Note: the PDK is modified. The flow below ran on IHP SG13G2 with a modified .lib file, in which the cells' delays, pin capacitances and power were randomly rescaled. The results are therefore not those of the original IHP SG13G2. The other PDK files (.lef, .gds, wire RC) are unchanged.

File: config.mk
export PLATFORM = ihp-sg13g2
export DESIGN_NAME = fetch_stage
export DESIGN_NICKNAME = d
export VERILOG_FILES = /design/src/rtl/fetch_stage_pkg.sv /design/src/rtl/fetch_stage.sv
export SDC_FILE = /design/constraint.sdc
export NUM_CORES = 1
export LEC_CHECK = 0
export ABC_AREA = 1
export BUFFER_PORTS_ARGS = -buffer_cell sg13g2_buf_4
export CORE_MARGIN = 35
export CORE_UTILIZATION = 53
export CTS_CLUSTER_DIAMETER = 100
export CTS_CLUSTER_SIZE = 4
export DETAILED_ROUTE_END_ITERATION = 12
export GPL_ROUTABILITY_DRIVEN = 0
export LIB_FILES = /design/modified/sg13g2_stdcell_typ_1p20V_25C.lib
export PLACE_DENSITY = 0.91
export SYNTH_ARGS = -nofsm -noshare
export SYNTH_HDL_FRONTEND = slang
export SYNTH_SLANG_ARGS = --single-unit
File: constraint.sdc
create_clock -name clk -period 3.05 [get_ports clk]
set_input_delay 0.1525 -clock clk [delete_from_list [all_inputs] [get_ports clk]]
set_output_delay 0.1525 -clock clk [all_outputs]
set_load 0.02 [all_outputs]
File: src/rtl/fetch_stage_pkg.sv
// Shared fetch-side definitions: fetch FSM states and architectural PC/NOP constants
// reused by the hazard and exception logic.
package fetch_stage_pkg;

  typedef enum logic [1:0] {
    FS_REQ  = 2'd0,
    FS_WAIT = 2'd1,
    FS_HOLD = 2'd2
  } fetch_state_e;

  localparam logic [31:0] FETCH_RESET_PC   = 32'h0000_0000;
  localparam logic [31:0] FETCH_EXC_VECTOR = 32'h0000_0180;
  localparam logic [31:0] FETCH_NOP_INSTR  = 32'h0000_0000;

  function automatic logic [31:0] word_align(input logic [31:0] addr);
    return {addr[31:2], 2'b00};
  endfunction

endpackage

File: src/rtl/fetch_stage.sv
// Instruction fetch with one outstanding req/gnt/rvalid transaction feeding the IF/ID
// register; honours decode stall and redirects on branch or exception.
module fetch_stage
  import fetch_stage_pkg::*;
#(
  parameter logic [31:0] RESET_PC   = FETCH_RESET_PC,
  parameter logic [31:0] EXC_VECTOR = FETCH_EXC_VECTOR,
  parameter logic [31:0] NOP_INSTR  = FETCH_NOP_INSTR
) (
  input  logic        clk,
  input  logic        rst_n,
  input  logic        stall,
  input  logic        branch_taken,
  input  logic [31:0] branch_target,
  input  logic        except_valid,
  output logic        imem_req,
  output logic [31:0] imem_addr,
  input  logic        imem_gnt,
  input  logic        imem_rvalid,
  input  logic [31:0] imem_rdata,
  output logic [31:0] instr,
  output logic [31:0] PCplus4,
  output logic        id_valid,
  output logic [31:0] pc
);

  fetch_state_e state_q, state_d;
  logic [31:0]  pc_q, pc_d;
  logic [31:0]  buf_q, buf_d;
  logic [31:0]  instr_q, instr_d;
  logic [31:0]  pcp4_q, pcp4_d;
  logic         valid_q, valid_d;
  logic         drop_q, drop_d;
  logic         req_q, req_d;

  logic         redirect;
  logic [31:0]  target;
  logic [31:0]  pc_plus4;
  logic         deliver;
  logic [31:0]  deliver_word;

  assign redirect = except_valid | branch_taken;
  assign target   = except_valid ? EXC_VECTOR : word_align(branch_target);
  assign pc_plus4 = pc_q + 32'd4;

  always_comb begin
    state_d      = state_q;
    pc_d         = pc_q;
    buf_d        = buf_q;
    instr_d      = instr_q;
    pcp4_d       = pcp4_q;
    valid_d      = valid_q;
    drop_d       = drop_q;
    deliver      = 1'b0;
    deliver_word = buf_q;

    case (state_q)
      FS_REQ: begin
        // req_q is low only in the first cycle after reset, so a gnt there is not a handshake
        if (req_q && imem_gnt) begin
          state_d = FS_WAIT;
          drop_d  = redirect;
        end
      end
      FS_WAIT: begin
        if (imem_rvalid) begin
          drop_d = 1'b0;
          if (drop_q || redirect) begin
            state_d = FS_REQ;
          end else if (!stall) begin
            deliver      = 1'b1;
            deliver_word = imem_rdata;
            state_d      = FS_REQ;
          end else begin
            buf_d   = imem_rdata;
            state_d = FS_HOLD;
          end
        end else if (redirect) begin
          drop_d = 1'b1;
        end
      end
      FS_HOLD: begin
        if (redirect) begin
          state_d = FS_REQ;
        end else if (!stall) begin
          deliver = 1'b1;
          state_d = FS_REQ;
        end
      end
      default: state_d = FS_REQ;
    endcase

    if (redirect) begin
      pc_d = target;
    end else if (deliver) begin
      pc_d = pc_plus4;
    end

    // Flush beats stall; a stall without a delivery freezes IF/ID including id_valid
    if (redirect) begin
      valid_d = 1'b0;
      instr_d = NOP_INSTR;
    end else if (deliver) begin
      valid_d = 1'b1;
      instr_d = deliver_word;
      pcp4_d  = pc_plus4;
    end else if (!stall) begin
      valid_d = 1'b0;
      instr_d = NOP_INSTR;
    end

    req_d = (state_d == FS_REQ);
  end

  always_ff @(posedge clk or negedge rst_n) begin
    if (!rst_n) begin
      state_q <= FS_REQ;
      pc_q    <= RESET_PC;
      buf_q   <= '0;
      instr_q <= NOP_INSTR;
      pcp4_q  <= '0;
      valid_q <= 1'b0;
      drop_q  <= 1'b0;
      req_q   <= 1'b0;
    end else begin
      state_q <= state_d;
      pc_q    <= pc_d;
      buf_q   <= buf_d;
      instr_q <= instr_d;
      pcp4_q  <= pcp4_d;
      valid_q <= valid_d;
      drop_q  <= drop_d;
      req_q   <= req_d;
    end
  end

  assign imem_req  = req_q;
  assign imem_addr = pc_q;
  assign instr     = instr_q;
  assign PCplus4   = pcp4_q;
  assign id_valid  = valid_q;
  assign pc        = pc_q;

endmodule

File: ihp-sg13g2_excerpts/config.mk
# Some lines of ihp-sg13g2/config.mk
# A value set with ?= is a default, which the design's own settings replace.
export DONT_USE_CELLS += \
sg13g2_lgcp_1 \
sg13g2_sighold \
sg13g2_slgcp_1 \
sg13g2_dfrbp_2
export CORE_MARGIN ?= 17.5
export PLACE_DENSITY ?= 0.65
export MIN_ROUTING_LAYER    ?= Metal2
export MAX_ROUTING_LAYER    ?= Metal5
File: ihp-sg13g2_excerpts/tech.lef
# Some lines of ihp-sg13g2/lef/sg13g2_tech.lef
LAYER Metal1
  TYPE ROUTING ;
  DIRECTION HORIZONTAL ;
  PITCH 0.42 ;
  WIDTH 0.16 ;
END Metal1
LAYER Metal2
  TYPE ROUTING ;
  DIRECTION VERTICAL ;
  PITCH 0.48 ;
  WIDTH 0.20 ;
END Metal2
LAYER Metal3
  TYPE ROUTING ;
  DIRECTION HORIZONTAL ;
  PITCH 0.42 ;
  WIDTH 0.20 ;
END Metal3
LAYER Metal4
  TYPE ROUTING ;
  DIRECTION VERTICAL ;
  PITCH 0.48 ;
  WIDTH 0.20 ;
END Metal4
LAYER Metal5
  TYPE ROUTING ;
  DIRECTION HORIZONTAL ;
  PITCH 0.42 ;
  WIDTH 0.20 ;
END Metal5
# Some lines of ihp-sg13g2/lef/sg13g2_stdcell.lef
SITE CoreSite
  CLASS CORE ;
  SIZE 0.48 BY 3.78 ;
END CoreSite
File: ihp-sg13g2_excerpts/setRC.tcl
# Some lines of ihp-sg13g2/setRC.tcl
# kohm/um and pF/um, for estimates until the routed wires are extracted.
set_layer_rc -layer Metal2 -resistance 2.53519E-03 -capacitance 1.69121E-04
set_layer_rc -layer Metal3 -resistance 1.54329E-03 -capacitance 1.82832E-04
set_layer_rc -layer Metal4 -resistance 6.31424E-04 -capacitance 1.66454E-04
set_layer_rc -layer Metal5 -resistance 6.84051E-04 -capacitance 8.57431E-05
set_wire_rc -signal -resistance 2.07259E-03 -capacitance 1.73072E-04
set_wire_rc -clock -resistance 2.48603E-03 -capacitance 1.44812E-04
File: ihp-sg13g2_excerpts/modified/cells.lib
/* modified .lib: these are not the original PDK's values */
/* An excerpt, not the whole library; the values are the modified ones that the flow read. It holds,
   for a selection of cell families, the type with the most total area after synthesis of the first
   run. It also covers part of the worst setup path after synthesis of the first run. Delay tables
   are given for some arcs of that path, cut to the rows and columns near its slews and loads. Of an
   arc's conditions, only those that set its delay on the path are kept. The other tables are
   samples, cut to their first index points. Everything else is left out. */
/* /design/modified/sg13g2_stdcell_typ_1p20V_25C.lib (modified) */
library (sg13g2_stdcell_typ_1p20V_25C) {
  delay_model : table_lookup;
  capacitive_load_unit (1,pf);
  leakage_power_unit : "1pW";
  time_unit : "1ns";
  voltage_unit : "1V";
  nom_voltage : 1.2;
  power_lut_template (POWER_7x7ds1) {
    variable_1 : input_transition_time;
    variable_2 : total_output_net_capacitance;
  }
  lu_table_template (TIMING_DELAY_7x7ds1) {
    variable_1 : input_net_transition;
    variable_2 : total_output_net_capacitance;
  }
  power_lut_template (passive_POWER_7x1ds1) {
    variable_1 : input_transition_time;
  }
  cell (sg13g2_a21o_1) {
    area : 12.7008;
    cell_leakage_power : 63.3184;
    pin (X) {
      direction : "output";
      function : "((A1*A2)+B1)";
      max_capacitance : 0.3;
      timing () {
        related_pin : "A1";
        timing_sense : positive_unate;
        timing_type : combinational;
        cell_rise (TIMING_DELAY_7x7ds1) {
          index_1 ("0.0186, 0.0966");
          index_2 ("0.001, 0.0234, 0.039");
          values ( \
            "0.0896533, 0.168121, 0.216975", \
            "0.129474, 0.208079, 0.256911" \
          );
        }
      }
    }
    pin (A1) {
      direction : "input";
      capacitance : 0.002473;
    }
    pin (A2) {
      direction : "input";
      capacitance : 0.00255468;
    }
    pin (B1) {
      direction : "input";
      capacitance : 0.00239478;
    }
  }
  cell (sg13g2_and2_1) {
    area : 9.072;
    cell_leakage_power : 57.7962;
    pin (X) {
      direction : "output";
      function : "(A*B)";
      max_capacitance : 0.3;
      timing () {
        related_pin : "A";
        timing_sense : positive_unate;
        timing_type : combinational;
        cell_rise (TIMING_DELAY_7x7ds1) {
          index_1 ("0.0186, 0.0966, 0.174");
          index_2 ("0.001, 0.0234");
          values ( \
            "0.0921535, 0.187764", \
            "0.136897, 0.233861", \
            "0.166259, 0.264371" \
          );
        }
      }
    }
    pin (A) {
      direction : "input";
      capacitance : 0.00256799;
    }
    pin (B) {
      direction : "input";
      capacitance : 0.00256148;
    }
  }
  cell (sg13g2_buf_1) {
    area : 7.2576;
    cell_leakage_power : 50.7458;
    pin (X) {
      direction : "output";
      function : "A";
      max_capacitance : 0.3;
      timing () {
        related_pin : "A";
        timing_sense : positive_unate;
        timing_type : combinational;
        cell_rise (TIMING_DELAY_7x7ds1) {
          index_1 ("0.0186, 0.0966, 0.174");
          index_2 ("0.001, 0.0234, 0.039");
          values ( \
            "0.0661022, 0.153369, 0.211325", \
            "0.110356, 0.198473, 0.256524", \
            "0.138038, 0.227136, 0.285076" \
          );
        }
      }
    }
    pin (A) {
      direction : "input";
      capacitance : 0.00219549;
    }
  }
  cell (sg13g2_dfrbpq_1) {
    area : 48.9888;
    cell_leakage_power : 275.679;
    pin (Q) {
      direction : "output";
      function : "IQ";
      max_capacitance : 0.3;
      timing () {
        related_pin : "CLK";
        timing_sense : non_unate;
        timing_type : rising_edge;
        cell_rise (TIMING_DELAY_7x7ds1) {
          index_1 ("0.0186, 0.0966, 0.174");
          index_2 ("0.039, 0.0648, 0.108");
          values ( \
            "0.259575, 0.330007, 0.447158", \
            "0.297071, 0.367153, 0.484382", \
            "0.322098, 0.392169, 0.509361" \
          );
        }
      }
    }
    pin (CLK) {
      direction : "input";
      capacitance : 0.00301895;
      internal_power () {
        rise_power (passive_POWER_7x1ds1) {
          index_1 ("0.0186, 0.0966");
          values ( \
            "0.0115991, 0.0111935" \
          );
        }
      }
    }
    pin (D) {
      direction : "input";
      capacitance : 0.00154739;
    }
    pin (RESET_B) {
      direction : "input";
      capacitance : 0.00554446;
    }
    ff (IQ,IQN) {
      clear : "RESET_B'";
      clocked_on : "CLK";
      next_state : "D";
    }
  }
  cell (sg13g2_inv_1) {
    area : 5.4432;
    cell_leakage_power : 47.8824;
    pin (Y) {
      direction : "output";
      function : "!(A)";
      max_capacitance : 0.3;
      timing () {
        related_pin : "A";
        timing_sense : negative_unate;
        timing_type : combinational;
        cell_rise (TIMING_DELAY_7x7ds1) {
          index_1 ("0.0186, 0.0966");
          index_2 ("0.001, 0.0234, 0.039");
          values ( \
            "0.0211816, 0.0874438, 0.131981", \
            "0.0410284, 0.1312, 0.177512" \
          );
        }
      }
    }
    pin (A) {
      direction : "input";
      capacitance : 0.00215059;
    }
  }
  cell (sg13g2_mux2_1) {
    area : 18.144;
    cell_leakage_power : 98.5356;
    pin (X) {
      direction : "output";
      function : "(!S*A0)+(S*A1)";
      max_capacitance : 0.3;
      timing () {
        related_pin : "A0";
        timing_sense : positive_unate;
        timing_type : combinational;
        cell_rise (TIMING_DELAY_7x7ds1) {
          index_1 ("0.0186, 0.0966");
          index_2 ("0.001, 0.0234");
          values ( \
            "0.12442, 0.235637", \
            "0.180349, 0.29209" \
          );
        }
      }
    }
    pin (A0) {
      direction : "input";
      capacitance : 0.00280836;
    }
    pin (A1) {
      direction : "input";
      capacitance : 0.00291346;
    }
    pin (S) {
      direction : "input";
      capacitance : 0.00510081;
    }
  }
  cell (sg13g2_nand2_1) {
    area : 7.2576;
    cell_leakage_power : 30.0609;
    pin (Y) {
      direction : "output";
      function : "!(A*B)";
      max_capacitance : 0.3;
      internal_power () {
        related_pin : "B";
        rise_power (POWER_7x7ds1) {
          index_1 ("0.0186, 0.0966");
          index_2 ("0.001, 0.0234");
          values ( \
            "0.0022826, 0.00245524", \
            "0.00210409, 0.00229595" \
          );
        }
      }
    }
    pin (A) {
      direction : "input";
      capacitance : 0.00239532;
    }
    pin (B) {
      direction : "input";
      capacitance : 0.00247184;
    }
  }
  cell (sg13g2_nand2_2) {
    area : 10.8864;
    pin (Y) {
      direction : "output";
      function : "!(A*B)";
      max_capacitance : 0.6;
      timing () {
        related_pin : "A";
        timing_sense : negative_unate;
        timing_type : combinational;
        cell_fall (TIMING_DELAY_7x7ds1) {
          index_1 ("0.0186, 0.0966, 0.174, 0.3294");
          index_2 ("0.001, 0.0468");
          values ( \
            "0.0272038, 0.125917", \
            "0.0476909, 0.166487", \
            "0.0592502, 0.201726", \
            "0.0748088, 0.257169" \
          );
        }
      }
    }
    pin (A) {
      direction : "input";
      capacitance : 0.00464104;
    }
    pin (B) {
      direction : "input";
      capacitance : 0.0047419;
    }
  }
  cell (sg13g2_nand4_1) {
    area : 10.8864;
    pin (Y) {
      direction : "output";
      function : "!(A*B*C*D)";
      max_capacitance : 0.3;
      timing () {
        related_pin : "A";
        timing_sense : negative_unate;
        timing_type : combinational;
        cell_fall (TIMING_DELAY_7x7ds1) {
          index_1 ("0.0966, 0.174");
          index_2 ("0.001, 0.0234");
          values ( \
            "0.0816181, 0.264111", \
            "0.0996689, 0.29669" \
          );
        }
      }
    }
    pin (A) {
      direction : "input";
      capacitance : 0.00238295;
    }
    pin (B) {
      direction : "input";
      capacitance : 0.00249858;
    }
    pin (C) {
      direction : "input";
      capacitance : 0.00251413;
    }
    pin (D) {
      direction : "input";
      capacitance : 0.00248945;
    }
  }
  cell (sg13g2_nor2_1) {
    area : 7.2576;
    cell_leakage_power : 33.1694;
    pin (Y) {
      direction : "output";
      function : "!(A+B)";
      max_capacitance : 0.3;
    }
    pin (A) {
      direction : "input";
      capacitance : 0.00328393;
    }
    pin (B) {
      direction : "input";
      capacitance : 0.00315258;
    }
  }
  cell (sg13g2_nor3_2) {
    area : 16.3296;
    pin (Y) {
      direction : "output";
      function : "!(A+B+C)";
      max_capacitance : 0.6;
      timing () {
        related_pin : "C";
        timing_sense : negative_unate;
        timing_type : combinational;
        cell_rise (TIMING_DELAY_7x7ds1) {
          index_1 ("0.0186, 0.0966, 0.174, 0.3294");
          index_2 ("0.001, 0.0468");
          values ( \
            "0.0407422, 0.223103", \
            "0.0611841, 0.248898", \
            "0.0737362, 0.275834", \
            "0.0909814, 0.328071" \
          );
        }
      }
    }
    pin (A) {
      direction : "input";
      capacitance : 0.00622047;
    }
    pin (B) {
      direction : "input";
      capacitance : 0.00621194;
    }
    pin (C) {
      direction : "input";
      capacitance : 0.0060176;
    }
  }
  cell (sg13g2_o21ai_1) {
    area : 9.072;
    cell_leakage_power : 70.9184;
    pin (Y) {
      direction : "output";
      function : "!((A1+A2)*B1)";
      max_capacitance : 0.3;
      timing () {
        related_pin : "A1";
        timing_sense : negative_unate;
        timing_type : combinational;
        cell_rise (TIMING_DELAY_7x7ds1) {
          index_1 ("0.0186, 0.0966");
          index_2 ("0.001, 0.0234, 0.039");
          values ( \
            "0.0621626, 0.207973, 0.307815", \
            "0.0886739, 0.23811, 0.338215" \
          );
        }
      }
      internal_power () {
        related_pin : "B1";
        rise_power (POWER_7x7ds1) {
          index_1 ("0.0186, 0.0966, 0.174");
          index_2 ("0.001, 0.0234, 0.039");
          values ( \
            "0.00179519, 0.00233957, 0.00233149", \
            "0.00163261, 0.00208938, 0.00213069", \
            "0.00178979, 0.00193604, 0.00208058" \
          );
        }
      }
    }
    pin (A1) {
      direction : "input";
      capacitance : 0.00370871;
    }
    pin (A2) {
      direction : "input";
      capacitance : 0.00367466;
    }
    pin (B1) {
      direction : "input";
      capacitance : 0.00353059;
    }
  }
  cell (sg13g2_or2_2) {
    area : 10.8864;
    cell_leakage_power : 77.3347;
    pin (X) {
      direction : "output";
      function : "(A+B)";
      max_capacitance : 0.6;
      timing () {
        related_pin : "A";
        timing_sense : positive_unate;
        timing_type : combinational;
        cell_rise (TIMING_DELAY_7x7ds1) {
          index_1 ("0.0186, 0.0966");
          index_2 ("0.001, 0.0468, 0.078");
          values ( \
            "0.0798929, 0.165824, 0.218209", \
            "0.129746, 0.2166, 0.268964" \
          );
        }
      }
    }
    pin (A) {
      direction : "input";
      capacitance : 0.00257889;
    }
    pin (B) {
      direction : "input";
      capacitance : 0.00239781;
    }
  }
  cell (sg13g2_tielo) {
    area : 7.2576;
    cell_leakage_power : 27.1886;
    pin (L_LO) {
      direction : "output";
      function : "0";
    }
  }
  cell (sg13g2_xnor2_1) {
    area : 14.5152;
    cell_leakage_power : 83.7498;
    pin (Y) {
      direction : "output";
      function : "!(A^B)";
      max_capacitance : 0.3;
      timing () {
        related_pin : "B";
        timing_sense : positive_unate;
        timing_type : combinational;
        when : "A";
        cell_fall (TIMING_DELAY_7x7ds1) {
          index_1 ("0.0966, 0.174");
          index_2 ("0.001, 0.0234");
          values ( \
            "0.111235, 0.211454", \
            "0.13348, 0.234938" \
          );
        }
      }
    }
    pin (A) {
      direction : "input";
      capacitance : 0.00421634;
    }
    pin (B) {
      direction : "input";
      capacitance : 0.00381623;
    }
  }
}
The following results are with the modified .lib, not the original.
Yosys cells after proc, flatten, opt, wreduce, memory -nomap -nowiden
Index checks and enable logic that the tools add are counted.

word-level totals
  output and inout bits = 130
  flip-flop bits (word level) = 133

operators by class
  equal/unequal tests = 5
  bitwise logic cells = 3
  muxes and demuxes = 29
  $add $sub $neg = 1
  reductions and logical operators = 9

operator list
  operator               number
  $mux 32                10
  $add 32x3->32 const B  1
  $mux 2                 6
  $mux 1                 10
  $pmux 2 s3             1
  $logic_not 2->1        2
  $pmux 1 s2             2
  $reduce_and 4->1       1
  $reduce_bool 2->1      2
  $ne 3x1->1 const B     1
  $ne 3x3->1 const B     1
  $reduce_and 3->1       1
  $eq 2x1->1 const B     1
  $eq 2x2->1 const B     1
  $ne 2x2->1 const B     1
  $not 1->1              2
  $reduce_and 2->1       1
  $logic_and 1x1->1      1
  $logic_or 1x1->1       1
  $or 1x1->1             1

Longest topological paths before layout
Gate-level depths: netlist of the first run.

  depth in word-level cells = 7
  depth in mapped cells = 16
  gate-level depth less buffers = 16

Least setup slack after synthesis of the first run
No wires, ideal clock.

  path type = register -> register
  start = register pc_q[2] (netlist: imem_addr[2])
  end = register pc_q[31] (netlist: imem_addr[31])
  setup slack = 0.862 ns
  cell stages (with the launch flop) = 15
  arrival = 2.071 ns
  period minus slack after synthesis = 2.188 ns
  cell sequence = dfrbpq_1 nand2_2 nor3_2 nand4_1 nor3_2 nand4_1 nor3_2 nand4_1 nor3_2 nand4_1 nor3_2 nand4_1 xnor2_1 nand2_2 nand2_2

on the way
  word-level cells in the longest chain between the ends = 3

ends and longest elaborated chain
  what                    line                text
  start, declared         fetch_stage.sv:28   logic [31:0] pc_q, pc_d;
  start signal, assigned  fetch_stage.sv:127  pc_q <= pc_d;
  $add 32x3->32           fetch_stage.sv:44   assign pc_plus4 = pc_q + 32'd4;
  $mux 32                 fetch_stage.sv:95   end else if (deliver) begin
  $mux 32                 fetch_stage.sv:93   if (redirect) begin

No other way between the ends. The select of a mux whose other input is x is not followed.
A chain may end at the register's enable or synchronous reset.

Final worst setup path of the first run
Same ends and word-level chain as after synthesis.

The excerpt's cells in the synthesized netlist of the first run
cells by type
  cell type                      number  area of all instances (um2)
  dfrbpq_1                       129     6319.6
  o21ai_1                        81      734.8
  nand2_1                        98      711.2
  buf_1                          71      515.3
  nor2_1                         61      442.7
  mux2_1                         24      435.5
  a21o_1                         33      419.1
  inv_1                          67      364.7
  xnor2_1                        13      188.7
  nor3_2                         5       81.6
  nand4_1                        5       54.4
  nand2_2                        4       43.5
  and2_1                         2       18.1
  or2_2                          1       10.9
  tielo                          1       7.3
  types not in the excerpt (10)  85      859.0
  all cells                      680     11206.6

Worst setup path after synthesis of the first run, arc by arc
No wires, ideal clock.

start of the path
  path type = register -> register
  clock arrival at the launching flip-flop = 0.0000 ns

arcs
  cell type  arc     transitions  input transition (ns)  load capacitance (pF)  cell delay (ns)
  dfrbpq_1   CLK->Q  rise->rise   0.0000                 0.0399                 0.2530
  nand2_2    A->Y    rise->fall   0.1657                 0.0131                 0.0950
  nor3_2     C->Y    fall->rise   0.0728                 0.0120                 0.0996
  nand4_1    A->Y    rise->fall   0.1031                 0.0141                 0.1908
  nor3_2     C->Y    fall->rise   0.1920                 0.0120                 0.1251
  nand4_1    A->Y    rise->fall   0.1172                 0.0117                 0.1758
  nor3_2     C->Y    fall->rise   0.1686                 0.0120                 0.1210
  nand4_1    A->Y    rise->fall   0.1144                 0.0117                 0.1749
  nor3_2     C->Y    fall->rise   0.1682                 0.0130                 0.1253
  nand4_1    A->Y    rise->fall   0.1193                 0.0151                 0.2046
  nor3_2     C->Y    fall->rise   0.2022                 0.0138                 0.1351
  nand4_1    A->Y    rise->fall   0.1276                 0.0086                 0.1529
  xnor2_1    B->Y    fall->fall   0.1408                 0.0046                 0.1400
  nand2_2    A->Y    fall->rise   0.0605                 0.0094                 0.0441
  nand2_2    A->Y    rise->fall   0.0365                 0.0016                 0.0332

end of the path
  arrival = 2.0705 ns
  required time = 2.9324 ns
  setup slack = 0.8619 ns

The following results are with the modified .lib, not the original.
==> flow_metrics.py, run 1 <==
metrics = {
    "placement": {
        "pre_cts_ws_ns": 0.4113,
        "dp_hpwl_mm": 23.66,
        "portBuffers": 192,
    },
    "clock_tree": {
        "cts-root-buf": "buf_8",
        "cts_max_level": 5,
        "cts_max_path_buffers": 3,
        "cts_setup_buffers": 0,
        "worstSkewPairLatency_ns": 0.50,
        "cts_tree": "done",
        "cts_buffers": 49,
        "path_clk_slew_ns": 0.04,
        "cts.sinks": 129,
    },
    "global_routing": {
        "top_usage_layer": "Metal2",
        "overflow": 0,
        "grtUsagemetal3_pct": 14.95,
        "grt_pass1_wl_mm": 48.07,
        "antenna_found_initial": 0,
        "first_global_vias": 6099,
        "grt_max_degree": 17,
        "grt_use_metal4_pct": 0.1041,
        "gr-usage-metal2_pct": 23.38,
        "grt_use_total_pct": 9.390,
    },
    "synthesis": {
        "synth-seq-cells": 129,
        "yosys.area.top_type": "dfrbpq_1",
        "syn_area_mm2": 0.01121,
        "synth_common_cells": "129 x dfrbpq_1, 98 x nand2_1, 81 x o21ai_1, 71 x buf_1, 67 x inv_1",
        "synthTopCellsByArea": "dfrbpq_1 56%, o21ai_1 6.6%, nand2_1 6.3%",
        "synth_ff_type": "dfrbpq_1",
        "synth.distinct_cells": 25,
        "syn_area_per_cell_um2": 16.48,
        "syn_inst": 680,
        "synth_top_area_share_pct": 56.39,
        "seq_area_frac_synth_pct": 56.39,
        "yosys_warnings": 1,
        "yosysMostFrequentCell": "dfrbpq_1",
    },
    "setup_path": {
        "path_delay_family": "simple AND/OR/NAND/NOR gates",
        "crit_path_start_kind": "flip-flop",
        "path_depth": 14,
        "slowest_stage": "nand4_1",
        "path_class": "reg -> reg",
        "cp.arrival_ns": 3.08,
        "worst_path_largest_cell_delay_ns": 0.28,
        "r2r_cells": 14,
        "path_cells": "nand2_2, nor3_2, nand4_1, nor3_2, nand4_1, nor3_2, nand4_1, nor3_2, nand4_1, nor3_2, nand4_1, xnor2_1, nand2_2, nand2_2",
        "cp_num_buf_inv": 0,
        "end_kind": "flip-flop",
        "crit_fanout": 7,
        "required_ns": 3.43,
    },
    "drt": {
        "num_vias": 5833,
        "drtPass1Iterations": 5,
        "first_iter_violations": 371,
        "avgRoutedWirePerCell_um": 33.22,
        "drc": 0,
        "drt-total-wl_mm": 33.02,
        "ant_nets": 0,
        "detail_route.vias_per_cell": 5.868,
    },
    "pwr": {
        "power.density_mw_per_mm2": 379.3,
        "p_leak_nw": 197.5,
        "ir_drop_mv": 26.00,
    },
    "timing": {
        "period_share_pct": 88.61,
        "tns_ns": 0,
        "fmax_ghz": 0.3700,
        "fin_ws_ns": 0.3472,
        "period_needed_ns": 2.703,
        "drv_slew": 0,
        "hold_viol_final": 0,
        "setup_viol": 0,
        "tightest_slew_ns": 0.3640,
        "drv_fanout": 1,
        "rsz0062_at_grt": "no",
        "fin_skew_ns": 0.008560,
        "relSlewSlack_pct": 85.48,
    },
    "cells_and_area": {
        "fillers": 666,
        "n_antenna_cell": 0,
        "post-route-util_pct": 82.08,
        "finalNetCount": 1066,
        "area_growth_pct": 48.49,
        "drive_above_1_share_pct": 25.75,
    },
    "die": {
        "initial_core_util_pct": 55.28,
        "top_level_ports": 201,
        "die_h_um": 215.4,
        "die_w_um": 215.4,
        "row_count": 37,
        "taps": 0,
        "dieArea_mm2": 0.04640,
        "core_area_mm2": 0.02027,
    },
    "hold_path": {
        "hold_path_class": "in -> reg",
        "min_path_cells": 6,
    },
    "status": {
        "status": "complete, but fails checks",
        "violations": "fanout limit",
    },
    "job": {
        "drv_cap": 0,
    },
}
## path summary, 6_finish.rpt
kind	startpoint	endpoint	slack, ns
worst max register to register	imem_addr[2]	imem_addr[31]	0.35
worst min register to register	buf_q[3]	buf_q[3]	0.28
min in group asynchronous	rst_n	PCplus4[18]	0.43
worst max-delay path	imem_addr[2]	imem_addr[31]	0.35
worst min-delay path	branch_taken	imem_addr[28]	0.06
max in group asynchronous	rst_n	PCplus4[26]	1.59
## routing by layer
layer | share of wire (%) | up-vias | routed length [um]
Metal4 | 2.4 | 2 | 805
Metal3 | 45 | 167 | 14730
Metal1 | - | 2924 | -
Metal5 | 0.027 | - | 9
Metal2 | 53 | 2740 | 17480
## cell families after synthesis
logic type,count (synthesis),synth area share (%)
AND/OR/NAND/NOR,207,14.81
buffers and inverters,139,8.063
multiplexers,24,3.886
AO/OA/AOI/OAI,165,14.84
XOR/XNOR,15,1.943
flip-flops,129,56.39
other,1,0.06476
## worst register-to-register path: stages, from the launching register on
cell and delay [ns]:
dfrbpq_1 0.26, nand2_2 0.11, nor3_2 0.12, nand4_1 0.25, nor3_2 0.17, nand4_1 0.22
nor3_2 0.16, nand4_1 0.21, nor3_2 0.16, nand4_1 0.28, nor3_2 0.19, nand4_1 0.20
xnor2_1 0.14, nand2_2 0.08, nand2_2 0.04
## metrics by stage
step / cells / power [W] / instance area [um2] / hold slack, ns
floorplan: 685 / 0.003531 / 11240 / 0.2366
global placement: 876 / 0.004015 / 14010 / 0.2721
detailed placement: 876 / 0.004049 / 14010 / 0.2747
CTS: 994 / 0.006298 / 16640 / 0.02610
global route: 994 / 0.006522 / 16640 / 0.04479
finish: 994 / 0.006312 / 16640 / 0.05649
## area by class of cell
class                   count  area [um2]  area share [%]
clock buffers              50        1519           9.126
inverters                  67       364.7           2.191
multi-input cells         411        3977           23.90
tie cells                   6       43.55          0.2617
flip-flops and latches    129        6320           37.97
repair buffers            331        4418           26.55
## where the power goes
group          switching, W  internal, W
sequential         0.000157      0.00291
combinational      0.000528     0.000526
clock              0.000639      0.00155
## registers in the layout, indices dropped and copies added, names as in the netlist
| name | count |
|---|---|
| buf_q | 32 |
| PCplus4 | 30 |
| imem_req | 1 |
| drop_q | 1 |
| instr | 32 |
| id_valid | 1 |
| imem_addr | 30 |
| state_q | 2 |
## cells in the final DEF (no fill, tap or decap)
master         count
a21o_1            33
a21oi_1           25
a22oi_1           26
and2_1             2
buf_1             68
buf_16            16
buf_2              3
buf_4            193
buf_8             33
dfrbpq_1         129
dlygate4sd3_1     68
inv_1             67
mux2_1            24
nand2_1           98
nand2_2            4
nand2b_1           9
nand2b_2           1
nand3_1            7
nand3b_1           3
nand4_1            5
nor2_1            61
nor2b_1           10
nor3_1             1
nor3_2             5
o21ai_1           81
or2_2              1
tielo              6
xnor2_1           13
xor2_1             2
## timing repair
item / 4_1_cts / 5_1_grt
gates resized for setup: 0 / 0
hold endpoints to repair: 100 / 0
endpoints found under the setup margin: 0 / 0
hold buffers: 68 / 0
Power figures use the tool's default switching activity.
==> run 2: changes to the inputs <==
ABC_AREA = unset   (was 1)
PLACE_DENSITY = 0.9   (was 0.91)
The following results are with the modified .lib, not the original.
==> flow_metrics.py, run 2 <==
metrics = {
    "synthesis": {
        "synth_top_area_share_pct": 54.43,
        "synth.distinct_cells": 31,
        "synth_common_cells": "129 x dfrbpq_1, 68 x nand2_1, 63 x mux2_1, 59 x buf_1, 48 x o21ai_1",
        "syn_inst": 640,
        "yosys_warnings": 1,
        "syn_area_per_cell_um2": 18.14,
        "syn_area_mm2": 0.01161,
        "synth_ff_type": "dfrbpq_1",
        "yosysMostFrequentCell": "dfrbpq_1",
        "synthTopCellsByArea": "dfrbpq_1 54%, mux2_1 9.8%, nand2_1 4.3%",
        "synth-seq-cells": 129,
        "yosys.area.top_type": "dfrbpq_1",
        "seq_area_frac_synth_pct": 54.43,
    },
    "setup_path": {
        "reg2reg_to": "imem_addr[14]",
        "slowest_stage": "dlygate4sd3_1",
        "crit_path_start_kind": "flip-flop",
        "path_cells": "and4_1, nand3_1, nor4_2, xor2_1, nand2_1, a21oi_1, dlygate4sd3_1",
        "crit_fanout": 8,
        "required_ns": 3.44,
        "cp_num_buf_inv": 1,
        "worst_path_largest_cell_delay_ns": 0.49,
        "path_delay_family": "simple AND/OR/NAND/NOR gates",
        "path_class": "reg -> reg",
        "r2r_setup_slack_ns": 0.61,
        "timing.rr.start": "imem_addr[3]",
        "cp.arrival_ns": 2.82,
        "r2r_cells": 7,
        "end_kind": "flip-flop",
    },
    "die": {
        "row_count": 38,
        "core_area_mm2": 0.02124,
        "taps": 0,
        "top_level_ports": 201,
        "die_h_um": 218.0,
        "dieArea_mm2": 0.04753,
        "initial_core_util_pct": 54.68,
        "die_w_um": 218.0,
    },
    "global_routing": {
        "grt_use_total_pct": 9.449,
        "antenna_found_initial": 0,
        "overflow": 0,
        "first_global_vias": 6137,
        "grt_max_degree": 17,
        "grt_pass1_wl_mm": 50.72,
    },
    "timing": {
        "fin_skew_ns": 0.01158,
        "period_share_pct": 79.93,
        "relSlewSlack_pct": 84.62,
        "hold_viol_final": 0,
        "drv_fanout": 1,
        "rsz0062_at_grt": "no",
        "setup_viol": 0,
        "drv_slew": 0,
        "tns_ns": 0,
        "tightest_slew_ns": 0.3857,
        "fin_ws_ns": 0.6122,
        "period_needed_ns": 2.438,
        "fmax_ghz": 0.4102,
    },
    "drt": {
        "num_vias": 6087,
        "detail_route.vias_per_cell": 6.428,
        "first_iter_violations": 383,
        "drt-total-wl_mm": 34.73,
        "drtPass1Iterations": 5,
        "avgRoutedWirePerCell_um": 36.67,
        "ant_nets": 0,
        "drc": 0,
    },
    "job": {
        "drv_cap": 0,
    },
    "clock_tree": {
        "ctsHoldBuffers": 71,
        "cts_max_path_buffers": 3,
        "cts_setup_buffers": 0,
        "cts.sinks": 129,
        "cts_tree": "done",
        "cts_max_level": 5,
        "cts_resized": 0,
        "cts_buffers": 49,
        "path_clk_slew_ns": 0.04,
        "worstSkewPairLatency_ns": 0.51,
        "cts-root-buf": "buf_8",
    },
    "cells_and_area": {
        "seqCellArea_mm2": 0.006320,
        "finalInstanceArea_mm2": 0.01697,
        "multi_input_area_mm2": 0.004407,
        "drive_above_1_share_pct": 26.50,
        "layout.cells.most_common_list": "194 x buf_4, 129 x dfrbpq_1, 71 x dlygate4sd3_1",
        "finalNetCount": 1019,
        "fillers": 683,
        "post-route-util_pct": 79.92,
        "layout_commonest_cell": "buf_4",
        "n_antenna_cell": 0,
        "area_growth_pct": 46.16,
    },
    "placement": {
        "placed_area_mm2": 0.01429,
        "pre_cts_ws_ns": 1.020,
        "portBuffers": 192,
        "dp_hpwl_mm": 24.97,
    },
    "hold_path": {
        "hold_path_class": "in -> reg",
        "min_to": "instr[2]",
        "hold_start": "stall",
        "min_path_cells": 4,
    },
    "status": {
        "status": "complete, but fails checks",
        "violations": "fanout limit",
    },
    "pwr": {
        "ir_drop_mv": 5.557,
        "p_leak_nw": 219.7,
        "fin_total_pwr_w": 0.006203,
        "power.density_mw_per_mm2": 365.5,
    },
}
## run 2: changes by cell type after synthesis, moves of 9 or more
cell / delta
o21ai_1: -33
nor3_1: +11
nor2_1: -43
inv_1: -26
xor2_1: +32
buf_2: +16
nand2_1: -30
a22oi_1: +9
a21o_1: -28
buf_1: -12
mux2_1: +39
nand3_1: +11
## run 2: how the worst max path moves through the flow
| stage | start | end | slack [ns] | cells after the start |
|---|---|---|---|---|
| 6_report | imem_addr[3] | imem_addr[14] | 0.61 | 7 |
| 5_1_grt | imem_addr[3] | imem_addr[14] | 0.48 | 7 |
| 4_1_cts | imem_addr[4] | imem_addr[14] | 0.67 | 7 |
| 3_5_place_dp | except_valid | buf_q[10] | 1.02 | 7 |
| 3_3_place_gp | except_valid | buf_q[9] | 1.06 | 7 |
| 2_1_floorplan | imem_addr[16] | PCplus4[27] | 1.37 | 9 |
## run 2: stage by stage
| step | hold slack (ns) | cells |
|---|---|---|
| 2_1_floorplan | 0.2459 | 645 |
| 3_3_place_gp | 0.2667 | 826 |
| 3_5_place_dp | 0.2709 | 826 |
| 4_1_cts | 0.002982 | 947 |
| 5_1_grt | 0.005913 | 947 |
| 6_report | 0.02231 | 947 |
## run 2: where the power goes
part           total, W  internal [W]  switching [W]
registers       0.00306       0.00291       0.000157
logic          0.000932      0.000502       0.000430
clock network   0.00221       0.00155       0.000654
## run 2: tightest hold or removal path, delay by kind of cell
kind                   cells  cell delay, ns
AND/OR/NAND/NOR            2            0.11
buffers and inverters      1            0.10
AO/OA/AOI/OAI              1            0.09
## run 2: area by class of cell
cell class | count | share of cell area [%]
inverters | 41 | 1.315
flip-flops and latches | 129 | 37.24
tie cells | 6 | 0.2566
repair buffers | 332 | 26.28
clock buffers | 50 | 8.948
multi-input cells | 389 | 25.97
## run 2: routing by layer
layer / vias to the layer above / wire [um] / global-route usage (%) / part of all wire, %
Metal1: 2862 / - / - / -
Metal2: 2977 / 18160 / 24.09 / 52
Metal3: 248 / 14920 / 14.31 / 43
Metal4: 0 / 1652 / 0.4120 / 4.8
Metal5: - / 0 / 0 / 0
## run 2: cell families (layout without fill, tap and decap cells)
family          count (synthesis)  count (layout)  synth area share (%)
simple gates                  152             152                 11.33
flops                         129             129                 54.43
compound gates                122             122                 10.27
buf+inv                       121             423                 7.563
mux                            63              63                 9.845
xor+xnor                       52              52                 6.501
other cells                     1               6               0.06251
